===== src/rtl/cpu_types_pkg.sv =====
// -----------------------------------------------------------------------------
// cpu_types_pkg
// Shared types for the pipeline sequencer: controller state encoding and the
// drain countdown type used while the memory stage retires after HALT.
// -----------------------------------------------------------------------------
package cpu_types_pkg;

    typedef enum logic [1:0] {
        RUN     = 2'd0,
        MEMWAIT = 2'd1,
        DRAIN   = 2'd2,
        HALTED  = 2'd3
    } ctrl_state_t;

    // Wide enough for a drain length of 1..7 cycles (loaded with length-1).
    typedef logic [2:0] drain_cnt_t;

endpackage


===== src/rtl/perf_counter.sv =====
// -----------------------------------------------------------------------------
// perf_counter
// Free-running event counter, wraps modulo 2^CNT_W.
//   clk_i   : clock, rising edge
//   rst_ni  : asynchronous active-low reset (clears count)
//   inc_i   : count one event this cycle
//   clear_i : synchronous clear, takes priority over inc_i
//   count_o : current count
// -----------------------------------------------------------------------------
module perf_counter #(
    parameter int CNT_W = 32
) (
    input  logic             clk_i,
    input  logic             rst_ni,
    input  logic             inc_i,
    input  logic             clear_i,
    output logic [CNT_W-1:0] count_o
);
    logic [CNT_W-1:0] count_q, count_d;

    always_comb begin
        count_d = count_q;
        if (clear_i)
            count_d = '0;
        else if (inc_i)
            count_d = count_q + {{(CNT_W-1){1'b0}}, 1'b1};
    end

    always_ff @(posedge clk_i or negedge rst_ni) begin
        if (!rst_ni)
            count_q <= '0;
        else
            count_q <= count_d;
    end

    assign count_o = count_q;
endmodule


===== src/rtl/pipeline_controller.sv =====
// -----------------------------------------------------------------------------
// pipeline_controller
// Sequences the PC and the F/D, D/E, E/M, M/W latches from cache status,
// hazard flags and HALT, and counts stall and flush cycles.
//   CLK, nRST                 : clock / async active-low reset
//   ihit, dhit, dmem_req      : cache status
//   branch_taken, jump,
//   load_use, halt            : hazard / control flags
//   pc_en, *_en, *_flush      : latch controls (flush only with its en)
//   halted                    : sticky stop indication
//   stall_cycles/flush_cycles : performance counters
//
// state   | meaning
// RUN     | normal issue, priority decode of hazards
// MEMWAIT | data cache miss outstanding, same decode as RUN
// DRAIN   | HALT accepted, only M/W keeps moving
// HALTED  | everything stopped until reset
// -----------------------------------------------------------------------------
module pipeline_controller
    import cpu_types_pkg::*;
#(
    parameter int CNT_W        = 32,
    parameter int DRAIN_CYCLES = 1
) (
    input  logic             CLK,
    input  logic             nRST,
    input  logic             ihit,
    input  logic             dhit,
    input  logic             dmem_req,
    input  logic             branch_taken,
    input  logic             jump,
    input  logic             load_use,
    input  logic             halt,
    output logic             pc_en,
    output logic             fetch_en,
    output logic             fetch_flush,
    output logic             decode_en,
    output logic             decode_flush,
    output logic             execute_en,
    output logic             execute_flush,
    output logic             memory_en,
    output logic             memory_flush,
    output logic             halted,
    output logic [CNT_W-1:0] stall_cycles,
    output logic [CNT_W-1:0] flush_cycles
);
    localparam drain_cnt_t DRAIN_LOAD = drain_cnt_t'(DRAIN_CYCLES - 1);

    ctrl_state_t state_q, state_d;
    drain_cnt_t  drain_q, drain_d;
    logic        mem_busy;
    logic        active;

    assign mem_busy = dmem_req & ~dhit;
    assign active   = (state_q == RUN) || (state_q == MEMWAIT);

    always_comb begin
        state_d = state_q;
        drain_d = drain_q;
        case (state_q)
            RUN: begin
                if (mem_busy)
                    state_d = MEMWAIT;
                else if (halt) begin
                    state_d = DRAIN;
                    drain_d = DRAIN_LOAD;
                end
            end
            MEMWAIT: begin
                // HALT only leaves once the memory stage is no longer busy.
                if (halt && !mem_busy) begin
                    state_d = DRAIN;
                    drain_d = DRAIN_LOAD;
                end else if (dhit)
                    state_d = RUN;
            end
            DRAIN: begin
                if (drain_q == '0)
                    state_d = HALTED;
                else
                    drain_d = drain_q - 3'd1;
            end
            HALTED:  state_d = HALTED;
            default: state_d = RUN;
        endcase
    end

    always_ff @(posedge CLK or negedge nRST) begin
        if (!nRST) begin
            state_q <= RUN;
            drain_q <= '0;
        end else begin
            state_q <= state_d;
            drain_q <= drain_d;
        end
    end

    always_comb begin
        pc_en         = 1'b0;
        fetch_en      = 1'b0;
        fetch_flush   = 1'b0;
        decode_en     = 1'b0;
        decode_flush  = 1'b0;
        execute_en    = 1'b0;
        execute_flush = 1'b0;
        memory_en     = 1'b0;
        memory_flush  = 1'b0;
        if (active) begin
            if (mem_busy) begin
                // full freeze: nothing moves
            end else if (halt) begin
                memory_en = 1'b1;
            end else if (branch_taken) begin
                {pc_en, fetch_en, decode_en, execute_en, memory_en} = '1;
                fetch_flush  = 1'b1;
                decode_flush = 1'b1;
            end else if (jump) begin
                {pc_en, fetch_en, decode_en, execute_en, memory_en} = '1;
                fetch_flush = 1'b1;
            end else if (load_use) begin
                // hold F/D, bubble into D/E
                decode_en    = 1'b1;
                decode_flush = 1'b1;
                execute_en   = 1'b1;
                memory_en    = 1'b1;
            end else if (!ihit) begin
                // hold PC, bubble into F/D while the icache fills
                fetch_en    = 1'b1;
                fetch_flush = 1'b1;
                decode_en   = 1'b1;
                execute_en  = 1'b1;
                memory_en   = 1'b1;
            end else begin
                {pc_en, fetch_en, decode_en, execute_en, memory_en} = '1;
            end
        end else if (state_q == DRAIN) begin
            memory_en = 1'b1;
        end
    end

    assign halted = (state_q == HALTED);

    perf_counter #(.CNT_W(CNT_W)) u_stall_cnt (
        .clk_i   (CLK),
        .rst_ni  (nRST),
        .inc_i   (active & ~pc_en),
        .clear_i (1'b0),
        .count_o (stall_cycles)
    );

    // fetch_flush is never raised outside RUN/MEMWAIT, so this freezes too.
    perf_counter #(.CNT_W(CNT_W)) u_flush_cnt (
        .clk_i   (CLK),
        .rst_ni  (nRST),
        .inc_i   (fetch_flush),
        .clear_i (1'b0),
        .count_o (flush_cycles)
    );
endmodule


===== config.mk =====
export PLATFORM = asap7
export DESIGN_NAME = pipeline_controller
export DESIGN_NICKNAME = d
export VERILOG_FILES = /design/src/rtl/cpu_types_pkg.sv /design/src/rtl/perf_counter.sv /design/src/rtl/pipeline_controller.sv
export SDC_FILE = /design/constraint.sdc
export NUM_CORES = 1
export LEC_CHECK = 0
export ABC_CLOCK_PERIOD_IN_PS = 380
export BUFFER_PORTS_ARGS = -buffer_cell BUFx2_ASAP7_75t_R
export CORE_ASPECT_RATIO = 0.9
export CORE_MARGIN = 1
export CORE_UTILIZATION = 57
export CORNER = TC
export DETAILED_ROUTE_END_ITERATION = 7
export GPL_TIMING_DRIVEN = 0
export PLACE_DENSITY = 0.78
export REMOVE_ABC_BUFFERS = 1
export SYNTH_ARGS = -nofsm -noshare
export SYNTH_HDL_FRONTEND = slang
export SYNTH_HIERARCHICAL = 1
export SYNTH_MINIMUM_KEEP_SIZE = 0
export SYNTH_SLANG_ARGS = --single-unit
export TNS_END_PERCENT = 50

===== constraint.sdc =====
# times in ps, capacitances in fF
create_clock -name CLK -period 380 [get_ports CLK]
set_input_delay 76 -clock CLK [delete_from_list [all_inputs] [get_ports CLK]]
set_output_delay 76 -clock CLK [all_outputs]
set_load 0.5 [all_outputs]

==> results.yml, run 1 <==
outcome:
  status: "completed"
route:
  num_vias: 4853
  drt_iter0_markers: 91
  drt_pre_antenna_iters: 3
  antenna_left: 0
  wl_mm: 1.279
  wl_per_cell_um: 1.870
  viasPerCell: 7.095
  drc: 0
final_layout:
  antennaDiodeCount: 0
  register_area_um2: 26.16
  syn_to_final_growth_pct: 18.58
  fin_cells: 684
  nFillCells: 584
  drive_gt1_share_pct: 32.68
  nets: 616
  final_area_um2: 75.10
  multi_input_area_um2: 31.67
sta:
  fin_ws_ps: 16.92
  rsz0062_at_grt: "no"
  fin_crit_sh_pct: 95.55
  setup_tns_ps: 0
  min_period_ps: 363.1
  holdWs_ps: 24.39
  slew_violations: 0
  clock.fmax_mhz: 2754
  setup_viol: 0
  slew_headroom_pct: 62.64
  clock_skew_ps: 3.719
  hold_violations: 0
  tightest_slew_ps: 119.5
logic_synthesis:
  synth.distinct_cells: 32
  synth-main-ff-cell: "DFFASRHQNx1"
  synth.most_common_cell: "INVx1"
  yosysTopAreaCell: "DFFASRHQNx1"
  yosysSeqAreaShare_pct: 41.30
  synth_commonest_cells: "75 x INVx1, 69 x DFFASRHQNx1, 42 x OR4x1"
  synthTopCellsByArea: "DFFASRHQNx1 41%, OR4x1 6.8%, XNOR2x2 6.1%, OR3x1 5.2%, INVx1 5.2%"
  synth_area_um2: 63.34
  syn_avg_cell_area_um2: 0.1368
  synth_top_area_share_pct: 41.30
  ys_warn_count: 34
  async_reset_ff_share_pct: 100.0
  ys_seq_elements: 69
  syn_inst: 463
worst_setup_path:
  endpoint_kind: "register"
  crit_arrival_ps: 411
  r2r_end: "u_flush_cnt/count_o[11]"
  crit_fanout: 8
  path_class: "reg2reg"
  reg2reg_slack_ps: 17
  reg2regPathDepth: 7
  r2r_start: "state_q[1]"
  cp.required_ps: 427
  cp-start-kind: "register"
clocking:
  numCtsBuffers: 9
  cts_tree: "built"
  clock_latency_ps: 62
  ctsHtreeMaxLevel: 3
  cts_hold_buf: 0
  cts_num_sinks: 69
  clkSlewWorstSetupHoldPaths_ps: 21
  cts.path.max_buffers: 2
  cts-root-buf: "BUFx4"
grt:
  grt_pass1_wl_mm: 2.061
  grt_start_max_net_pins: 70
  overflow: 0
  grt.total_usage_pct: 9.735
  grt_pass1_vias: 4377
job:
  max_cap_violations: 0
place:
  place_area_um2: 72.40
  dp_hpwl_um: 933.7
  gp_congestion: 0.5690
  dp_slack_ps: -47.37
  portBuffers: 80
  numPlacedInstances: 663
hold_path:
  holdCritStartpoint: "dhit"
  hp-class: "in2reg"
  holdPathStages: 2
  holdPathEnd: "state_q[0]"
power:
  peakVddDrop_mv: 2.271
  p_leak_uw: 0.06021
  power_per_cell_area_nw_per_um2: 4212
die:
  pin_count: 83
  dieArea_um2: 157.3
  rows: 36
  chipWidth_um: 13.11
  initial_core_util_pct: 58.86
  fp.dieH_um: 12
  core_um2: 107.6
## per-layer routing
metal	GRT usage (%)	wire, um	up-vias
M1	-	-	1803
M2	22.89	491	2655
M3	18.79	609	344
M4	3.697	142	51
M5	2.510	35	0
M6	0	0	0
M7	0	0	-
## cells by family (layout without fill, tap and decap cells)
| group | after synthesis | count (layout) | synth area share [%] |
|---|---|---|---|
| AOI/OAI and AO/OA | 49 | 49 | 9.669 |
| and+or+nand+nor | 213 | 213 | 32.85 |
| other | 4 | 74 | 0.2762 |
| xor gates and xnor gates | 29 | 29 | 7.459 |
| buffers and inverters | 99 | 178 | 8.448 |
| DFF | 69 | 69 | 41.30 |
## critical path, cell delays in order (launching register included)
cell and delay, ps:
DFFASRHQNx1 74, AND3x2 48, OA21x2 35, NOR2x1 27, OR3x1 57, OR5x1 55, XNOR2x2 31, AND2x2 19
## area by class of cell
cell class / instances / area share (%)
multi-input combinational: 291 / 42.17
sequential: 69 / 34.83
clock buffer: 16 / 2.349
timing repair buffer: 85 / 8.969
inverter: 77 / 4.582
tie: 74 / 4.310
tap: 72 / 2.796
## worst max-delay path by stage
| stage | start | end | slack [ps] | depth (start not counted) |
|---|---|---|---|---|
| 6_report | state_q[1] | u_flush_cnt/count_o[11] | 17 | 7 |
| 5_1_grt | state_q[1] | u_flush_cnt/count_o[11] | 8 | 7 |
| 4_1_cts | state_q[1] | u_flush_cnt/count_o[11] | 1 | 7 |
| 3_5_place_dp | dmem_req | u_stall_cnt/count_o[25] | -47 | 9 |
| 3_3_place_gp | dmem_req | u_stall_cnt/count_o[25] | -43 | 9 |
| 2_1_floorplan | dmem_req | u_flush_cnt/count_o[11] | 11 | 9 |
## through the flow
stage | utilization (%) | total power [uW]
6_report | 69.80 | 316.3
2_1_floorplan | - | 156.6
3_5_place_dp | 67.29 | 164.5
3_3_place_gp | 67.29 | 163.6
5_1_grt | 69.80 | 325.4
4_1_cts | 68.96 | 314.2
## registers in the layout, indices dropped and copies added (netlist names)
register and flops:
u_flush_cnt/count_o 32, u_stall_cnt/count_o 32, drain_q 3, state_q 2
## what timing repair did
| action | in CTS | in global routing |
|---|---|---|
| setup buffers | 0 | 3 |
| setup endpoints to repair | 3 | 5 |
| resized for setup | 2 | 0 |
## cell usage in the layout, fill, tap and decap left out, drive strengths merged
cell type  instances
TIEHI             69
OA22               1
INV               77
AOI21              1
OA31               6
OR3               38
DFFASRHQN         69
OR2               19
TIELO              5
BUF              101
NOR2               9
NOR3               9
OR5               22
XNOR2             29
AO21               9
OAI22              1
AND5               6
OR4               43
AND2              32
NAND2              6
OA211              3
AO31               1
AND3              29
OAI21             19
OA21               8
## where the power goes
part	internal, uW	switching [uW]	total [uW]	leakage (uW)
Sequential	127	6.77	134	0.00988
Clock	81.1	71.3	152	0.00213
Combinational	10.1	19.7	29.8	0.0482
Power figures use the tool's default switching activity.
==> run 2, diff against run 1 <==
CORE_MARGIN = 1.5   (was 1)
==> run 2 against run 1 <==
Against the previous run: non-clock buffer count is 2 lower; largest cell class unchanged; register-to-register slack worse by 2 ps; critical endpoint unchanged; critical path type unchanged; first-iteration DRC count is 51% higher; routed wire length is 3.4% higher; clock power is 5% higher; flip-flop and latch count stayed put; fmax is 0.49% lower; largest power group unchanged; die area is 17% higher; sequential power hardly changed.
==> results.yml, run 2 (synthesis results as in run 1) <==
outcome:
  status: "completed"
route:
  viasPerCell: 7.144
  drt_iter0_markers: 137
  drc: 0
  antenna_left: 0
  drt_pre_antenna_iters: 4
  num_vias: 4872
  wl_mm: 1.323
  wl_per_cell_um: 1.940
final_layout:
  layout_commonest_cell: "BUFx2"
  nFillCells: 612
  nets: 614
  antennaDiodeCount: 0
  syn_to_final_growth_pct: 18.39
  final_core_util_pct: 69.69
  drive_gt1_share_pct: 32.62
  most-common-layout-cells: "82 x BUFx2, 74 x INVx1, 69 x DFFASRHQNx1, 69 x TIEHIx1, 42 x OR4x1"
  final_area_um2: 74.98
place:
  gp_congestion: 0.5605
  portBuffers: 80
  dp_hpwl_um: 979
  dp_slack_ps: -47.10
  place_area_um2: 72.40
clocking:
  numCtsBuffers: 9
  clock_latency_ps: 63
  ctsHtreeMaxLevel: 3
  clkSlewWorstSetupHoldPaths_ps: 24
  cts-root-buf: "BUFx4"
  cts.path.max_buffers: 2
  cts_tree: "built"
  cts_num_sinks: 69
sta:
  rsz0062_at_grt: "no"
  fin_crit_sh_pct: 96.02
  slew_headroom_pct: 73.65
  hold_violations: 0
  clock_skew_ps: 4.447
  slew_violations: 0
  min_period_ps: 364.9
  setup_tns_ps: 0
  tightest_slew_ps: 84.33
  fin_ws_ps: 15.12
  clock.fmax_mhz: 2741
  holdWs_ps: 12.49
  setup_viol: 0
worst_setup_path:
  crit_fanout: 8
  cp-endpoint: "u_flush_cnt/count_o[11]"
  crit_start: "state_q[1]"
  reg2reg_slack_ps: 15
  r2r_end: "u_flush_cnt/count_o[11]"
  path_class: "reg2reg"
  r2r_start: "state_q[1]"
  endpoint_kind: "register"
  cp-start-kind: "register"
  cp.required_ps: 426
  reg2regPathDepth: 7
  crit_arrival_ps: 411
job:
  max_cap_violations: 0
grt:
  grt_pass1_wl_mm: 2.119
  overflow: 0
  grt_pass1_vias: 4283
  grt_start_max_net_pins: 70
  grt.total_usage_pct: 8.846
power:
  netSwitchingPower_uw: 105.1
  p_leak_uw: 0.05997
  clkPwrFrac_pct: 49.2
  power_per_cell_area_nw_per_um2: 4308
  intPower_uw: 217.8
  peakVddDrop_mv: 4.211
  p_sw_share_pct: 32.55
  seqPwrFrac_pct: 41.5
  comb_power_share_pct: 9.3
die:
  initial_core_util_pct: 58.86
  core_um2: 107.6
  rows: 36
  chipWidth_um: 14.11
  dieArea_um2: 183.4
  fp.dieH_um: 13
  pin_count: 83
hold_path:
  hp-class: "in2async"
-- run 2: cell count changes in the layout (fill, tap and decap cells not counted), sizes merged --
cell | previous run | this run
INV | 77 | 79
BUF | 101 | 97
-- run 2: power groups by stage --
stage                     Sequential [uW]  Combinational, uW  Clock [uW]
final                                 134               30.0         159
after floorplan                       137               19.5           0
after CTS                             134               26.7         160
after detailed placement              138               26.6           0
after global placement                138               26.0           0
after global routing                  135               31.9         166
-- run 2: area by class of cell --
class	count	area (um2)	area share, %
clock buffers	14	1.648	2.197
clock inverters	2	0.1604	0.2139
inverters	77	3.441	4.589
multi-input cells	291	31.68	42.25
flip-flops and latches	69	26.16	34.88
well taps	72	2.100	2.800
tie cells	74	3.237	4.317
repair buffers	83	6.561	8.750
-- run 2: critical path, stage by stage, from the launching register on --
cell,delay [ps]
DFFASRHQNx1,78
AND3x2,49
OA21x2,34
NOR2x1,27
OR3x2,54
OR5x1,53
XNOR2x2,31
AND2x2,19
-- run 2: how the worst min path moves through the flow --
stage | cells after the start | start | slack (ps) | to
global route | 1 | nRST | 11 | u_stall_cnt/count_o[24]
finish | 1 | nRST | 12 | u_stall_cnt/count_o[23]
floorplan | 0 | nRST | 55 | drain_q[0]
CTS | 2 | dhit | 22 | state_q[0]
detailed placement | 1 | drain_q[2] | 64 | drain_q[2]
global placement | 1 | drain_q[2] | 60 | drain_q[2]
-- run 2: repair_timing --
| action | CTS | global route |
|---|---|---|
| setup endpoints to repair | 2 | 3 |
| setup buffers | 0 | 1 |
| pin swaps | 0 | 0 |
| resized for setup | 3 | 0 |
| hold buffers | 0 | 0 |
| endpoints found under the hold margin | 0 | 0 |
-- run 2: metal layers --
metal,vias to the layer above,global-route usage [%],wire [um]
M5,0,1.847,31
M6,0,0,0
M2,2666,21.25,498
M3,359,16.72,624
M7,-,0,0
M1,1800,-,-
M4,47,3.629,169
-- run 2: metrics by stage --
stage               total power, uW  instances
floorplan                     156.6        511
CTS                           320.4        679
finish                        323.0        682
global placement              163.6        663
global route                  332.5        682
detailed placement            164.5        663
==> run 3, diff against run 2 <==
MAX_ROUTING_LAYER = M5   (was default)
==> run 3 against run 2 <==
Against the previous run: global-route usage increased by 2.7 points; clock-buffer cell count unchanged; worst setup slack improved by 1.4 ps; final area shrank 0.12%; core utilization shrank 0.081 points; first-iteration DRC count fell by 43%; die area stayed put.
==> results.yml, run 3 (synthesis results as in run 1) <==
outcome:
  status: "completed"
clocking:
  clock_latency_ps: 63
  cts.path.max_buffers: 2
  ctsHtreeMaxLevel: 3
  cts_tree: "built"
  cts-root-buf: "BUFx4"
  numCtsBuffers: 9
  cts_num_sinks: 69
  clkSlewWorstSetupHoldPaths_ps: 23
worst_setup_path:
  crit_fanout: 8
  endpoint_kind: "register"
  crit_arrival_ps: 409
  crit_path_max_incr_delay_ps: 78
  cp.required_ps: 426
  path_class: "reg2reg"
  critPathSlowestCell: "DFFASRHQNx1"
  cp_cell_sequence: "AND3x2, OA21x2, NOR2x1, OR3x2, OR5x1, XNOR2x2, AND2x2"
  cp-start-kind: "register"
sta:
  fin_ws_ps: 16.52
  tightest_slew_ps: 141.2
  rsz0062_at_grt: "no"
  min_period_ps: 363.5
  hold_violations: 0
  slew_violations: 0
  setup_viol: 0
  slew_headroom_pct: 55.89
  fin_crit_sh_pct: 95.65
  clock.fmax_mhz: 2751
  clock_skew_ps: 4.846
final_layout:
  antennaDiodeCount: 0
  final_core_util_pct: 69.61
  nets: 614
  syn_to_final_growth_pct: 18.25
  register_area_um2: 26.16
  most-common-layout-cells: "82 x BUFx2, 74 x INVx1, 69 x DFFASRHQNx1, 69 x TIEHIx1, 42 x OR4x1"
  drive_gt1_share_pct: 32.62
  layout_commonest_cell: "BUFx2"
  nFillCells: 611
  multi_input_area_um2: 31.68
place:
  portBuffers: 80
  dp_hpwl_um: 979
  dp_slack_ps: -47.17
  gp_congestion: 0.6015
grt:
  grt_pass1_vias: 4287
  grt_pass1_wl_mm: 2.115
  grt_start_max_net_pins: 70
  grt.total_usage_pct: 11.52
  overflow: 0
route:
  wl_per_cell_um: 1.934
  antenna_left: 0
  drt_iter0_markers: 78
  drc: 0
  viasPerCell: 7.059
  drt_pre_antenna_iters: 4
  num_vias: 4814
  wl_mm: 1.319
die:
  dieArea_um2: 183.4
  chipWidth_um: 14.11
  initial_core_util_pct: 58.86
  core_um2: 107.6
  rows: 36
  pin_count: 83
  fp.dieH_um: 13
hold_path:
  hp-class: "in2reg"
power:
  p_leak_uw: 0.05982
  power_per_cell_area_nw_per_um2: 4306
  peakVddDrop_mv: 3.626
  power_uw: 322.5
job:
  max_cap_violations: 0
[run 3: cell type report]
cell class	count	area share [%]
multi-input cells	291	42.30
flip-flops and latches	69	34.92
repair buffers	83	8.643
inverters	77	4.594
tie cells	74	4.322
well taps	72	2.803
clock buffers	14	2.200
clock inverters	2	0.2141
[run 3: path summary, 6_finish.rpt]
path,startpoint,end,slack [ps],cells after the start
max,state_q[1],u_flush_cnt/count_o[11],17,7
max reg2reg,state_q[1],u_flush_cnt/count_o[11],17,7
max in group asynchronous,nRST,drain_q[1],221,3
min in group asynchronous,nRST,u_stall_cnt/count_o[28],31,1
min reg2reg,drain_q[2],drain_q[2],65,1
min,dhit,state_q[0],23,2
[run 3: routing by layer]
metal	global-route usage, %	wire length (um)
M6	-	0
M7	-	0
M4	3.020	141
M5	2.590	51
M3	16.13	602
M2	21.84	524
[run 3: metrics by stage]
| step | hold WS [ps] | instance area, um2 | setup TNS, ps | instances |
|---|---|---|---|---|
| floorplan | 54.84 | 64.47 | 0 | 511 |
| global placement | 60.27 | 72.40 | -349.8 | 663 |
| detailed placement | 63.52 | 72.40 | -441.3 | 663 |
| CTS | 21.58 | 74.26 | 0 | 679 |
| global route | 19.88 | 74.90 | 0 | 682 |
| finish | 22.88 | 74.90 | 0 | 682 |
[run 3: where the power goes]
part / internal (uW) / switching, uW
Combinational: 9.84 / 19.8
Clock: 80.6 / 78.0
Sequential: 127 / 7.00
Total: 218 / 105
[run 3: what timing repair did]
| action | 4_1_cts | 5_1_grt |
|---|---|---|
| setup buffers | 0 | 1 |
| setup endpoints to repair | 2 | 3 |
| gates resized for setup | 3 | 0 |
| hold buffers | 0 | 0 |
[run 3: worst max-delay path, delay by kind of cell, from the launching register on]
| family | cells | cell delay [ps] |
|---|---|---|
| and+or+nand+nor | 5 | 202 |
| DFF | 1 | 78 |
| AOI/OAI and AO/OA | 1 | 34 |
| xor gates and xnor gates | 1 | 31 |
